--- config.mk ---
export PLATFORM = asap7
export DESIGN_NAME = rr_onehot_arbiter_flat
export DESIGN_NICKNAME = d
export VERILOG_FILES = /design/src/rtl/rr_onehot_arbiter_if.sv /design/src/rtl/rr_onehot_arbiter.sv /design/src/flat_wrapper.sv
export SDC_FILE = /design/constraint.sdc
export NUM_CORES = 1
export LEC_CHECK = 0
export BUFFER_PORTS_ARGS = -buffer_cell BUFx2_ASAP7_75t_R
export CORE_MARGIN = 2
export CORE_UTILIZATION = 57
export CORNER = TC
export CTS_CLUSTER_DIAMETER = 20
export DETAILED_ROUTE_END_ITERATION = 10
export PLACE_DENSITY = 0.89
export SLEW_MARGIN = 5
export SYNTH_ARGS = -nofsm -noshare
export SYNTH_HDL_FRONTEND = slang
export SYNTH_SLANG_ARGS = --single-unit
--- constraint.sdc ---
# times in ps, capacitances in fF
create_clock -name clk -period 300 [get_ports clk]
set_clock_uncertainty 15 [all_clocks]
set_input_delay 60 -clock clk [delete_from_list [all_inputs] [get_ports clk]]
set_output_delay 60 -clock clk [all_outputs]
set_load 1 [all_outputs]
--- src/rtl/rr_onehot_arbiter_if.sv ---
// Request/grant bundle between a set of requesters and the round-robin arbiter.
// The master side drives requests and releases; the slave side returns the grant.
interface rr_onehot_arbiter_if #(
  parameter int N = 4
);
  localparam int IW = (N > 1) ? $clog2(N) : 1;

  logic [N-1:0]  req;
  logic          done;
  logic [N-1:0]  gnt;
  logic          gnt_valid;
  logic [IW-1:0] gnt_id;
  logic          timeout;

  modport master (
    output req,
    output done,
    input  gnt,
    input  gnt_valid,
    input  gnt_id,
    input  timeout
  );

  modport slave (
    input  req,
    input  done,
    output gnt,
    output gnt_valid,
    output gnt_id,
    output timeout
  );
endinterface

--- src/rtl/rr_onehot_arbiter.sv ---
// Round-robin arbiter with a registered one-hot grant, release on done/request drop,
// and a hold timer that revokes a grant after MAX_HOLD consecutive cycles.
module rr_onehot_arbiter #(
  parameter int N        = 4,
  parameter int MAX_HOLD = 8
) (
  input logic             clk,
  input logic             rst,
  rr_onehot_arbiter_if.slave arb
);
  localparam int IW = (N > 1) ? $clog2(N) : 1;
  localparam int HW = (MAX_HOLD > 1) ? $clog2(MAX_HOLD) : 1;
  localparam logic [HW-1:0] HOLD_LAST = HW'(MAX_HOLD - 1);
  localparam logic [IW-1:0] LAST_ID   = IW'(N - 1);

  typedef enum logic {IDLE, GRANT} state_t;

  state_t        state_q, state_d;
  logic [N-1:0]  gnt_q, gnt_d;
  logic          gntValid_q, gntValid_d;
  logic [IW-1:0] gntId_q, gntId_d;
  logic [IW-1:0] ptr_q, ptr_d;
  logic [HW-1:0] hold_q, hold_d;
  logic          timeout_q, timeout_d;

  logic          ownerReq;
  logic          timerHit;
  logic          releaseNow;
  logic [IW-1:0] nextPtr;
  logic [N-1:0]  maskedReq;
  logic [IW:0]   idlePick;
  logic [IW:0]   relPick;

  // Returns {found, index} of the first set bit scanning upward from p with wraparound.
  function automatic logic [IW:0] pick(input logic [N-1:0] r, input logic [IW-1:0] p);
    logic          found;
    logic [IW-1:0] idx;
    found = 1'b0;
    idx   = '0;
    for (int i = 0; i < N; i++) begin
      logic [IW-1:0] k;
      k = IW'((int'(p) + i) % N);
      if (!found && r[k]) begin
        found = 1'b1;
        idx   = k;
      end
    end
    return {found, idx};
  endfunction

  assign ownerReq   = arb.req[gntId_q];
  assign timerHit   = (hold_q == HOLD_LAST);
  assign releaseNow = arb.done | ~ownerReq | timerHit;
  assign nextPtr    = (gntId_q == LAST_ID) ? '0 : gntId_q + IW'(1);
  // The grant register is one-hot on the owner, so it doubles as the release mask.
  assign maskedReq  = arb.req & ~gnt_q;
  assign idlePick   = pick(arb.req, ptr_q);
  assign relPick    = pick(maskedReq, nextPtr);

  always_comb begin
    state_d    = state_q;
    gnt_d      = gnt_q;
    gntValid_d = gntValid_q;
    gntId_d    = gntId_q;
    ptr_d      = ptr_q;
    hold_d     = hold_q;
    timeout_d  = 1'b0;
    case (state_q)
      IDLE: begin
        if (idlePick[IW]) begin
          state_d             = GRANT;
          gnt_d               = '0;
          gnt_d[idlePick[IW-1:0]] = 1'b1;
          gntValid_d          = 1'b1;
          gntId_d             = idlePick[IW-1:0];
          hold_d              = '0;
        end
      end
      GRANT: begin
        if (releaseNow) begin
          ptr_d     = nextPtr;
          timeout_d = timerHit & ~arb.done & ownerReq;
          hold_d    = '0;
          gnt_d     = '0;
          if (relPick[IW]) begin
            gnt_d[relPick[IW-1:0]] = 1'b1;
            gntValid_d             = 1'b1;
            gntId_d                = relPick[IW-1:0];
          end else begin
            state_d    = IDLE;
            gntValid_d = 1'b0;
            gntId_d    = '0;
          end
        end else if (hold_q != HOLD_LAST) begin
          hold_d = hold_q + HW'(1);
        end
      end
      default: begin
        state_d    = IDLE;
        gnt_d      = '0;
        gntValid_d = 1'b0;
        gntId_d    = '0;
      end
    endcase
  end

  always_ff @(posedge clk or posedge rst) begin
    if (rst) begin
      state_q    <= IDLE;
      gnt_q      <= '0;
      gntValid_q <= 1'b0;
      gntId_q    <= '0;
      ptr_q      <= '0;
      hold_q     <= '0;
      timeout_q  <= 1'b0;
    end else begin
      state_q    <= state_d;
      gnt_q      <= gnt_d;
      gntValid_q <= gntValid_d;
      gntId_q    <= gntId_d;
      ptr_q      <= ptr_d;
      hold_q     <= hold_d;
      timeout_q  <= timeout_d;
    end
  end

  assign arb.gnt       = gnt_q;
  assign arb.gnt_valid = gntValid_q;
  assign arb.gnt_id    = gntId_q;
  assign arb.timeout   = timeout_q;
endmodule
--- src/flat_wrapper.sv ---
// flat-port wrapper written by rule: the top's interface ports become plain ports
module rr_onehot_arbiter_flat 
#(
  parameter int N        = 4,
  parameter int MAX_HOLD = 8
)
  (clk, rst, arb_req, arb_done, arb_gnt, arb_gnt_valid, arb_gnt_id, arb_timeout);
  rr_onehot_arbiter_if #(.N(N)) arb_i ();
  input logic clk;
  input logic rst;
  input wire logic [$bits(arb_i.req)-1:0] arb_req;
  input wire logic [$bits(arb_i.done)-1:0] arb_done;
  output wire logic [$bits(arb_i.gnt)-1:0] arb_gnt;
  output wire logic [$bits(arb_i.gnt_valid)-1:0] arb_gnt_valid;
  output wire logic [$bits(arb_i.gnt_id)-1:0] arb_gnt_id;
  output wire logic [$bits(arb_i.timeout)-1:0] arb_timeout;
  assign arb_i.req = arb_req;
  assign arb_i.done = arb_done;
  assign arb_gnt = arb_i.gnt;
  assign arb_gnt_valid = arb_i.gnt_valid;
  assign arb_gnt_id = arb_i.gnt_id;
  assign arb_timeout = arb_i.timeout;
  rr_onehot_arbiter #(.N(N), .MAX_HOLD(MAX_HOLD)) u_core (.clk(clk), .rst(rst), .arb(arb_i));
endmodule
[After elaboration in Yosys (flattened, before gate mapping)]
Index checks and enable logic that the tools add are counted.
Storage, ports and cells
  bits in registers: 14
  input bits: 7
  output and inout bits: 8
  logic and storage cells: 120
Operators by class
  add/subtract/negate cells: 8
  magnitude comparators: 13
  eq/ne operators: 6
  muxes and demuxes: 60
  bitwise operators: 9
  reduce and logical (&&, ||, !) cells: 17
Operators with widths (count)
  $lt A2 B3 Y1 const B: 11
  $mux W1: 26
  $mux W2: 12
  $bmux W1 S2: 9
  $mux W4: 3
  $mux W3: 3
  $add A2 B2 Y2 const B: 4
  $logic_and A1 B1 Y1: 8
  $pmux W4 S2: 1
  $add A2 B1 Y2 const B: 3
  $logic_not A1 Y1: 6
  $ne A3 B3 Y1 const B: 2
  $pmux W3 S2: 1
  $reduce_and A2 Y1: 3
  $and A4 B4 Y4: 1
  $demux W1 S2: 2
  $ge A2 B1 Y1 const B: 2
  $not A4 Y4: 1
  $pmux W1 S2: 2
  $pmux W2 S2: 1
  $add A3 B1 Y3 const B: 1
  $eq A3 B3 Y1 const B: 1
  $not A1 Y1: 3
  $and A1 B1 Y1: 2
  other kinds (4): 5

[Longest topological paths before layout]
Gate-level depths: netlist (run 1).
  word-level depth: 21
  depth in mapped cells: 8
  mapped depth without buffers: 6

[Worst setup path before layout (run 1)]
No wires, ideal clock.
  kind: register to register
  from: register u_core.gntId_q[0], in the netlist u_core.arb.gnt_id[0]
  to: register u_core.gnt_q[0], in the netlist u_core.arb.gnt[0]
  setup time: 20.6 ps
  arrival time: 252.0 ps
  required time: 264.4 ps
  path slack: 12.4 ps
  cell stages (with the launch flop): 9
  buffers on the path: 2
  clock period less this slack: 287.6 ps
  path through: DFFASRHQNx1 -> BUFx4f -> NAND2x1 -> OA21x2 -> OA22x2 -> BUFx6f -> OA21x2 -> AND3x1 -> AO221x2
Between the ends
  longest elaborated chain between the ends: 21
  elaborated cells on any way between the ends: 43
  classes of those cells: add/sub: 4; order compare: 2; eq/ne: 2; mux: 24; bitwise: 3; reduce/logical: 8
Ends and longest elaborated chain
  from (decl): line rr_onehot_arbiter.sv:21  | logic [IW-1:0] gntId_q, gntId_d;
  from (signal assigned): line rr_onehot_arbiter.sv:120  | gntId_q <= gntId_d;
  branches (longest 21 deep; another with $add A2 B1 Y2)
  to (signal assigned): line rr_onehot_arbiter.sv:118  | gnt_q <= gnt_d;
  to (decl): line rr_onehot_arbiter.sv:19  | logic [N-1:0] gnt_q, gnt_d;
Several ways; the timed one is not identified. The select of a mux whose other input is x is not followed.
A chain may end at the register's enable or synchronous reset.

[Worst setup path in the final report (run 1)]
  from: register u_core.gntId_q[0], in the netlist u_core.arb.gnt_id[0]
  to: register u_core.gntId_q[0], in the netlist u_core.arb.gnt_id[0]
Between the ends
  longest elaborated chain between the ends: 17
  elaborated cells on any way between the ends: 38
  classes of those cells: add/sub: 4; eq/ne: 2; mux: 22; bitwise: 3; reduce/logical: 7
Ends and longest elaborated chain
  branches (longest 17 deep; another with $add A2 B1 Y2)
Several ways; the timed one is not identified. The select of a mux whose other input is x is not followed.

==> results of run 1 <==
[cell type report]
cell class | count | area share [%]
multi-input cells | 72 | 43.57
inverters | 18 | 4.758
flip-flops and latches | 14 | 30.38
repair buffers | 22 | 9.850
clock buffers | 4 | 2.254
tie cells | 14 | 3.506
well taps | 34 | 5.676
[worst max path at each step]
stage / start / end / depth (start not counted)
after floorplan: u_core.arb.gnt_id[0] / u_core.arb.gnt[0] / 8
after global placement: arb_req[1] / u_core.arb.gnt_id[0] / 7
after detailed placement: u_core.arb.gnt_id[0] / u_core.arb.gnt[0] / 6
after CTS: u_core.arb.gnt_id[0] / u_core.arb.gnt[0] / 6
after global routing: u_core.arb.gnt_id[0] / u_core.arb.gnt_id[0] / 6
final: u_core.arb.gnt_id[0] / u_core.arb.gnt_id[0] / 6
[flip-flops by register name, indices dropped and copies added (netlist names)]
name	cells
u_core.arb.gnt_id	2
u_core.hold_q	3
u_core.arb.timeout	1
u_core.state_q	1
u_core.arb.gnt	4
u_core.ptr_q	2
u_core.arb.gnt_valid	1
[worst max-delay path: stages, from the launching register on]
cell	delay [ps]
DFFASRHQNx1	83
BUFx3	33
AO32x1	29
AO32x1	30
AO21x1	34
OA211x2	39
AO21x2	26
[synth_stat cells, drive strengths merged, types with 4 or more instances]
cell	instances
AO21	7
NAND2	11
DFFASRHQN	14
OA21	7
AOI21	4
AO32	4
BUF	5
OR3	5
INV	18
AND3	4
AND2	5
NOR2	6
[cells by family after synthesis]
group                     count (synthesis)  share of synthesized area (%)
xor gates and xnor gates                  1                          1.118
AOI/OAI and AO/OA                        37                          31.00
buffers and inverters                    23                          9.654
other                                     1                         0.3049
and+or+nand+nor                          34                          20.93
DFF                                      14                          36.99
[where the power goes]
part,total (uW),leakage [uW],switching (uW),internal (uW)
clock network,39.0,0.000443,17.6,21.4
registers,105,0.00235,26.3,79.1
logic,202,0.00911,94.5,107
total,346,0.0119,138,208
[cell usage in the layout (no fill, tap or decap), types with 2 or more instances in the layout]
cell	count
NOR2x1	6
BUFx3	8
AOI21x1	4
AO222x2	3
OR2x2	2
OAI21x1	3
INVx1	17
OR3x1	5
OA22x2	3
BUFx2	17
DFFASRHQNx1	14
TIEHIx1	14
OA21x2	7
OA211x2	3
NAND2x1	11
AO32x1	4
AND3x1	4
AO21x1	6
AND2x2	5
[routing by layer]
metal,vias up,track usage (%),part of all wire (%)
M2,605,8.854,34
M4,10,1.539,11
M3,85,9.598,52
M1,437,-,-
M5,0,1.351,2.8
M6,0,0,0
M7,-,0,0
[through the flow]
stage / area (um^2) / std cells / hold WS [ps]
detailed placement: 16.99 / 173 / 47.72
floorplan: 14.92 / 123 / 43.88
global placement: 16.99 / 173 / 46.65
global route: 17.47 / 178 / 26.47
finish: 17.47 / 178 / 24.44
CTS: 17.38 / 177 / 24.71
==> impl_results.md, run 1 <==
* R2R Path Start: u_core.arb.gnt_id[0]
* Yosys reg bits at 14
* Synth unique cells at 27
* Top cells by area, synth: DFFASRHQNx1 (37%), NAND2x1 (6.7%), INVx1 (5.2%)
* Die Y at 9.016 um
* Final setup violation count at 0
* Skew-Pair Late Insertion Delay at roughly 42 ps
* Mapped cell area at 14.35 um^2
* Fin. Hold Viols at 0
* DRT M2 WL at 96 um
* Reg2reg setup slack at 9 ps
* CP arrival at 317 ps
* Multi-input gate area at 7.611 um^2
* First-pass GRT wire length at approximately 470 um
* CTS HTree Levels at 1
* Via/cell ratio at 6.388
* Final ANT Viol Nets at 0
* Status: complete, no violations
* Vias in the first global route at about 1100
* M4 wire length at approximately 30 um
* Gpl congestion at 0.5037
* Final cycle utilization of the critical path at about 97%
* Antenna cells at 0
* CTS-repair resized insts at 0
* Warnings, synthesis at 1
* Min Tclk post-route at 291.2 ps
* Setup TNS at 0 ps
* Max VDD drop at 0.007012 V
* Register Area at about 5.3 um^2
* Share of the synthesized area in the top cell type at 36.99%
* Ys async rst share at between 90% and 100%
* Pins over their slew limit at 0
* Worst-path clk slew at 26 ps
* Clk buf depth at 2
* Cts bufs inserted at 3
* Clock sinks at 14
* Nets at ~150
* Die ar. at approximately 81 um^2
* Total power at 346.4 uW
* Ys flop type: DFFASRHQNx1
* Worst Setup End Kind: flip-flop
* DP HPWL at 235.2 um
* Leak Pwr at 0.01190 uW
* CP startpoint kind: flip-flop
* GR Overflow Total at 0
* Critical path fanouts, max at 6
* Core ar. at 22.56 um^2
* Worst Path Required at 326 ps
* Hold buffers post-CTS at 0
* Yosys top cell by area: DFFASRHQNx1
* Max Cap Viol at 0
* Post-Syn Area per Cell at about 0.13 um^2
* P per Cell Area at 19830 nW/um^2
* Peak Freq at between 3 and 4 GHz
* Synth Instances at 110
* I/O pin count at 15
* GRT Overall Usage at approximately 4.4%
* Util after Layout at about 77%
* M3 WL post-DR at 148 um
* IO buf count at 14
* Die W at 9.016 um
* WS Path Type: flip-flop to flip-flop
* RSZ-0062 raised after global routing: false
* Hold Crit Class: primary input to asynchronous set/reset pin
* Rows at 17
* Setup ws final at 8.797 ps
* TritonRoute pass-1 iters at 3
* Area growth syn-to-layout at 21.75%
* DRT Wirelength at roughly 280 um
* Residual DRC count at 0
* Fill count at around 110
* TritonCTS clock tree: built
* DR vias at ~1100
* Initial DRC count at 54
* Sequential share of the synthesized area at a little under two fifths
* Largest net degree at the start of global routing at 15
* Worst r2r dst: u_core.arb.gnt_id[0]
* Least-Margin Pin Slew at 113.8 ps
* Setup repair bufs after CTS at 0
* Root buffer cell: BUFx2
* Reg2Reg Depth at 6
* Layout cell share with drive strength beyond 1 at between 30 and 40%
* Avg WL per Cell at ~1.6 um
* Post-Place Setup Slack at 11.22 ps
* Relative slew slack at 64.45%
* Initial Utilization at 63.61%
(Power assumes the default switching activity.)
==> run 2: changes to the inputs <==
--- a/config.mk
+++ b/config.mk
@@ -7,11 +7,11 @@
 export LEC_CHECK = 0
 export BUFFER_PORTS_ARGS = -buffer_cell BUFx2_ASAP7_75t_R
 export CORE_MARGIN = 2
-export CORE_UTILIZATION = 57
+export CORE_UTILIZATION = 61
 export CORNER = TC
 export CTS_CLUSTER_DIAMETER = 20
 export DETAILED_ROUTE_END_ITERATION = 10
-export PLACE_DENSITY = 0.89
+export PLACE_DENSITY = 0.94
 export SLEW_MARGIN = 5
 export SYNTH_ARGS = -nofsm -noshare
 export SYNTH_HDL_FRONTEND = slang
==> constraint.sdc (replaced) <==
# times in ps, capacitances in fF
create_clock -name clk -period 357 [get_ports clk]
set_clock_uncertainty 15 [all_clocks]
set_input_delay 71.4 -clock clk [delete_from_list [all_inputs] [get_ports clk]]
set_output_delay 71.4 -clock clk [all_outputs]
set_load 1 [all_outputs]
==> run 2 against run 1 <==
Final cell count fell by 4.5%. First-iteration DRC count fell by 50%. Critical path depth did not move. Die area fell by 3.7%. Via count fell by 3.9%. Setup slack improved by 28 ps. Final area fell by 4.0%. Register-to-register slack improved by 28 ps. Utilization fell by 0.57 points. Combinational power fell by 25%. Non-clock buffer count fell by 8. Hold slack improved by 9.9 ps. Highest routed layer unchanged.
==> impl_results.md, run 2 (synthesis gave the netlist of run 1 again) <==
* First-pass GRT wire length at 485 um
* Final ANT Viol Nets at 0
* CP startpoint kind: flip-flop
* Dpl cells at 166
* Clock sinks at 14
* DRT Wirelength at 294 um
* Fin. Hold Viols at 0
* Critical path fanouts, max at 11
* Worst Path Required at 372 ps
* Hold Crit Class: primary input to asynchronous set/reset pin
* Clk buf depth at 2
* Gpl congestion at 0.4993
* TritonCTS clock tree: built
* Hold buffers post-CTS at 0
* Die Y at 8.849 um
* Register Area at 5.307 um^2
* WS Path Type: flip-flop to flip-flop
* Skew-Pair Late Insertion Delay at roughly 44 ps
* Fill count at 126
* Layout cell share with drive strength beyond 1 at 33.09%
* Peak Freq at 3.124 GHz
* Min Tclk post-route at 320.1 ps
* TritonRoute pass-1 iters at 2
* Setup TNS at 0 ps
* Setup ws final at 36.92 ps
* Cts bufs inserted at 3
* CTS HTree Levels at 1
* Worst-path clk slew at 27 ps
* Max VDD drop at 0.006731 V
* Most frequent cells in the layout: INVx1 (17), BUFx2 (17), DFFASRHQNx1 (14), TIEHIx1 (14), NAND2x1 (11)
* R2R Path Start: u_core.arb.gnt_id[0]
* Antenna cells at 0
* Nets at roughly 140
* Non-Filler Instances at 170
* Die ar. at 78.30 um^2
* Status: complete, no violations
* Initial DRC count at 27
* Final cycle utilization of the critical path at 89.66%
* Total power at 279.6 uW
* Relative slew slack at 63.64%
* Final setup violation count at 0
* Util after Layout at 76.87%
* Avg WL per Cell at 1.729 um
* Largest net degree at the start of global routing at 15
* CP arrival at 335 ps
* Vias in the first global route at 1058
* Area growth syn-to-layout at 16.87%
* RSZ-0062 raised after global routing: false
* Least-Margin Pin Slew at 116.4 ps
* Post-Place Setup Slack at 40.05 ps
* Pins over their slew limit at 0
* I/O pin count at 15
* Core ar. at 21.81 um^2
* Largest register FFs at 4
* GR Overflow Total at 0
* Root buffer cell: BUFx2
* Worst Setup End Kind: flip-flop
* Via/cell ratio at between 6 and 7
* Setup repair bufs after CTS at 0
* P per Cell Area at 16670 nW/um^2
* Multi-input gate area at 7.611 um^2
* DR vias at 1093
* IO buf count at 14
* Initial Utilization at 65.78%
* Rows at 17
* GRT Overall Usage at 4.837%
* CTS-repair resized insts at 0
* Max Cap Viol at 0
* Residual DRC count at 0
* Leak Pwr at 0.01075 uW
* Die W at about 8.8 um
* CP Launch Point: u_core.arb.gnt_id[0]
* DP HPWL at 231.7 um
==> run 2: cell count changes in the layout (fill, tap and decap cells not counted), sizes merged <==
| cell | previous run | this run |
|---|---|---|
| BUF | 26 | 18 |
==> run 2: area by class of cell <==
type                            instances  area share [%]
Clock buffer                            4           2.348
Inverter                               18           4.957
Multi-Input combinational cell         72           45.39
Sequential cell                        14           31.65
Tap cell                               34           5.913
Tie cell                               14           3.652
Timing Repair Buffer                   14           6.087
==> run 2: worst max-delay path, stage by stage, from the launching register on <==
cell and delay (ps):
DFFASRHQNx1 97, NAND2x1 29, OA21x2 25, OA22x2 37, OA21x2 37, AND3x1 32, AO221x2 32
==> run 2: metal layers <==
metal | GRT usage, % | vias to the layer above | wire [um]
M4 | 1.678 | 13 | 29
M7 | 0 | - | 0
M1 | - | 421 | -
M6 | 0 | 0 | 0
M3 | 10.27 | 71 | 161
M2 | 9.204 | 588 | 91
M5 | 2.230 | 0 | 12
==> run 2: where the power goes <==
group	internal (uW)	switching (uW)	leakage (uW)	total [uW]
Clock	18.0	15.9	0.000443	33.9
Sequential	66.5	28.2	0.00235	94.8
Combinational	79.8	71.2	0.00796	151
==> run 2: stage by stage <==
stage	hold slack (ps)	area, um^2
finish	34.34	16.77
global placement	46.61	16.37
CTS	35.18	16.77
global route	36.28	16.77
floorplan	43.88	14.92
detailed placement	47.27	16.37
==> run 2: worst paths after layout <==
path,slack [ps],depth (start not counted),to
worst min register to register,47,1,u_core.hold_q[2]
worst max register to register,37,6,u_core.arb.gnt[0]
min in group clk,47,1,u_core.hold_q[2]
worst max-delay path,37,6,u_core.arb.gnt[0]
worst min-delay path,34,2,u_core.arb.gnt[1]
max in group asynchronous,268,2,u_core.hold_q[1]
==> run 3: changes to the inputs <==
--- a/config.mk
+++ b/config.mk
@@ -5,13 +5,13 @@
 export SDC_FILE = /design/constraint.sdc
 export NUM_CORES = 1
 export LEC_CHECK = 0
+export ABC_AREA = 1
 export BUFFER_PORTS_ARGS = -buffer_cell BUFx2_ASAP7_75t_R
-export CORE_MARGIN = 2
-export CORE_UTILIZATION = 61
+export CORE_UTILIZATION = 55
 export CORNER = TC
 export CTS_CLUSTER_DIAMETER = 20
 export DETAILED_ROUTE_END_ITERATION = 10
-export PLACE_DENSITY = 0.94
+export PLACE_DENSITY = 0.85
 export SLEW_MARGIN = 5
 export SYNTH_ARGS = -nofsm -noshare
 export SYNTH_HDL_FRONTEND = slang
==> run 3 against run 2 <==
Final cell count grew 66%. Critical path depth rose by 5. Sequential share of layout area down 12 points. First-iteration DRC count shrank 56%. Sequential cell count did not move. Global-route usage increased by 1.9 points. Area after synthesis rose by 72%. Via count increased by 55%. Final area up 63%. Largest cell class unchanged. Non-clock buffer count increased by 7.
==> impl_results.md, run 3 <==
* Core ar. at 43.04 um^2
* Worst Path Required at 370 ps
* Setup repair bufs after CTS at 0
* Vias in the first global route at 1551
* I/O pin count at 15
* Post-synthesis compound-gate area fraction at 30.10%
* CP Launch Point: u_core.ptr_q[0]
* Worst setup endpoint: u_core.arb.gnt[2]
* Skew-Pair Late Insertion Delay at 42 ps
* Mapped cell area at 24.66 um^2
* Yosys reg bits at 14
* Cts bufs inserted at 3
* Max Cap Viol at 0
* Ys flop type: DFFASRHQNx1
* Top cells by count, synth: AOI21x1 (30), NAND2x1 (30), OAI21x1 (25), INVx1 (22), NOR2x1 (18)
* Clk buf depth at 2
* Largest net degree at the start of global routing at 15
* Initial DRC count at 12
* Gpl congestion at 0.5220
* Rows at 24
* Setup TNS at 0 ps
* TritonCTS clock tree: built
* Hold Crit Class: primary input to asynchronous set/reset pin
* Least-Margin Pin Slew at 113.6 ps
* Status: complete, no violations
* CP startpoint kind: flip-flop
* Via/cell ratio at 5.996
* Fill count at around 230
* Die W at ~8.7 um
* Synth Instances at just over 200
* Multi-input gate area at 16.36 um^2
* Layout cell share with drive strength beyond 1 at 27.78%
* Crit path largest cell delay at between 60 and 70 ps
* Residual DRC count at 0
* Root buffer cell: BUFx2
* Slowest CP cell: DFFASRHQNx1
* Fin. Hold Viols at 0
* Worst r2r dst: u_core.arb.gnt[2]
* Reg2reg setup slack at a little under 30 ps
* GRT Overall Usage at 6.785%
* CTS-repair resized insts at 0
* Final ANT Viol Nets at 0
* Worst-path clk slew at about 25 ps
* GR Overflow Total at 0
* Area growth syn-to-layout at 11.18%
* Yosys top cell by area: DFFASRHQNx1
* Top cells by area, synth: DFFASRHQNx1 (22%), AOI21x1 (14%), OAI21x1 (12%)
* Ys async rst share at between 90% and 100%
* Die Y at 8.695 um
* Most frequent cells in the layout: NAND2x1 (30), AOI21x1 (30), OAI21x1 (25), INVx1 (22), NOR2x1 (18)
* Simple-gate portion of the synthesized area at about a third
* Final cycle utilization of the critical path at about nine tenths
* Hold buffers post-CTS at 0
* DRT M2 WL at 163 um
* Warnings, synthesis at 1
* Nets at approximately 240
* Min Tclk post-route at about 330 ps
* DR vias at roughly 1700
* TritonRoute pass-1 iters at 4
* CTS HTree Levels at 1
* Final setup violation count at 0
* Pins over their slew limit at 0
* M3 WL post-DR at 200 um
* RSZ-0062 raised after global routing: false
* Initial Utilization at between 50% and 60%
* Worst Setup End Kind: flip-flop
* XOR/XNOR Fraction of Synth Area at 3.312%
* Critical path cell sequence: BUFx6f, INVx5, NAND2x2, NAND2x1, NOR2x2, INVx2, OR3x1, OAI21x1, BUFx6f, AND2x2, AOI21x1
* Share of the synthesized area in the top cell type at between 20% and 30%
* Reg2Reg Depth at 11
* Die ar. at ~76 um^2
* Sequential share of the synthesized area at roughly 22%
* M4 wire length at 30 um
* Clock sinks at 14
* Avg WL per Cell at between 1 and 1.5 um
* Most frequent CP cell: BUFx6f
* Relative slew slack at 64.49%
* DRT Wirelength at 397 um
* Largest register FFs at 4
* Main combinational cell family by area after synthesis: simple AND/OR/NAND/NOR gates
* Post-Syn Area per Cell at roughly 0.12 um^2
* Critical path fanouts, max at 13
* CP arrival at 341 ps
* R2R Path Start: u_core.ptr_q[0]
* Adder-cell share of the synthesized area at 0%
* First-pass GRT wire length at 679 um
* IO buf count at 14
* WS Path Type: flip-flop to flip-flop
* Synth unique cells at 29
* Peak Freq at 3.050 GHz
* DP HPWL at 340.5 um
* Antenna cells at 0
* Register Area at about 5.3 um^2
## run 3: changes by cell type in the layout (fill, tap and decap cells not counted), sizes merged, moves of 4 or more
cell / delta
AND2: +7
AOI21: +26
BUF: +7
INV: +13
NAND2: +26
NOR2: +17
OA21: -4
OAI21: +22
## run 3: cell type report
cell class,count,area share (%)
sequential,14,19.36
multi-input combinational,150,59.68
tie,14,2.234
inverter,31,5.798
tap,48,5.106
clock buffer,4,1.436
timing repair buffer,21,6.383
## run 3: logic make-up after synthesis
logic type	Yosys count
AO/OA/AOI/OAI	65
AND/OR/NAND/NOR	80
buffers and inverters	40
other	1
flip-flops	14
XOR/XNOR	5
## run 3: layer usage
metal  track usage (%)  up-vias  part of all wire, %
M7                   0        -                    0
M6                   0        0                    0
M5              0.8484        0                 0.50
M4               1.459        6                  7.6
M3               14.18       71                   50
M2               16.08      922                   41
M1                   -      692                    -
## run 3: how the worst min path moves through the flow
stage                     slack [ps]  cells after the start             start            endpoint
after global routing              37                      2               rst  u_core.arb.timeout
after CTS                         36                      2               rst    u_core.hold_q[1]
after floorplan                   53                      2  u_core.hold_q[2]  u_core.arb.timeout
after global placement            55                      2  u_core.hold_q[2]  u_core.arb.timeout
final                             35                      2               rst    u_core.hold_q[2]
after detailed placement          56                      2  u_core.hold_q[2]  u_core.arb.timeout
## run 3: per-stage QoR
| step | worst slack (ps) | utilization, % | cell area [um^2] | std cells | hold WS (ps) |
|---|---|---|---|---|---|
| finish | 29.11 | 63.69 | 27.41 | 282 | 34.93 |
| floorplan | 42.15 | - | 25.22 | 218 | 52.75 |
| global route | 15.17 | 63.69 | 27.41 | 282 | 36.92 |
| CTS | 29.09 | 63.69 | 27.41 | 282 | 35.80 |
| detailed placement | 27.17 | 62.77 | 27.02 | 278 | 56.20 |
| global placement | 32.20 | 62.77 | 27.02 | 278 | 54.58 |
## run 3: worst max-delay path: cells and delay by family (launching register included)
kind                   cells  cell delay (ps)
flip-flops                 1               63
AND/OR/NAND/NOR            5               92
buffers and inverters      4               98
AO/OA/AOI/OAI              2               40
Power of run 3 is not shown: default switching activity piles up to over one toggle a cycle in this logic, so the estimate is an artifact.
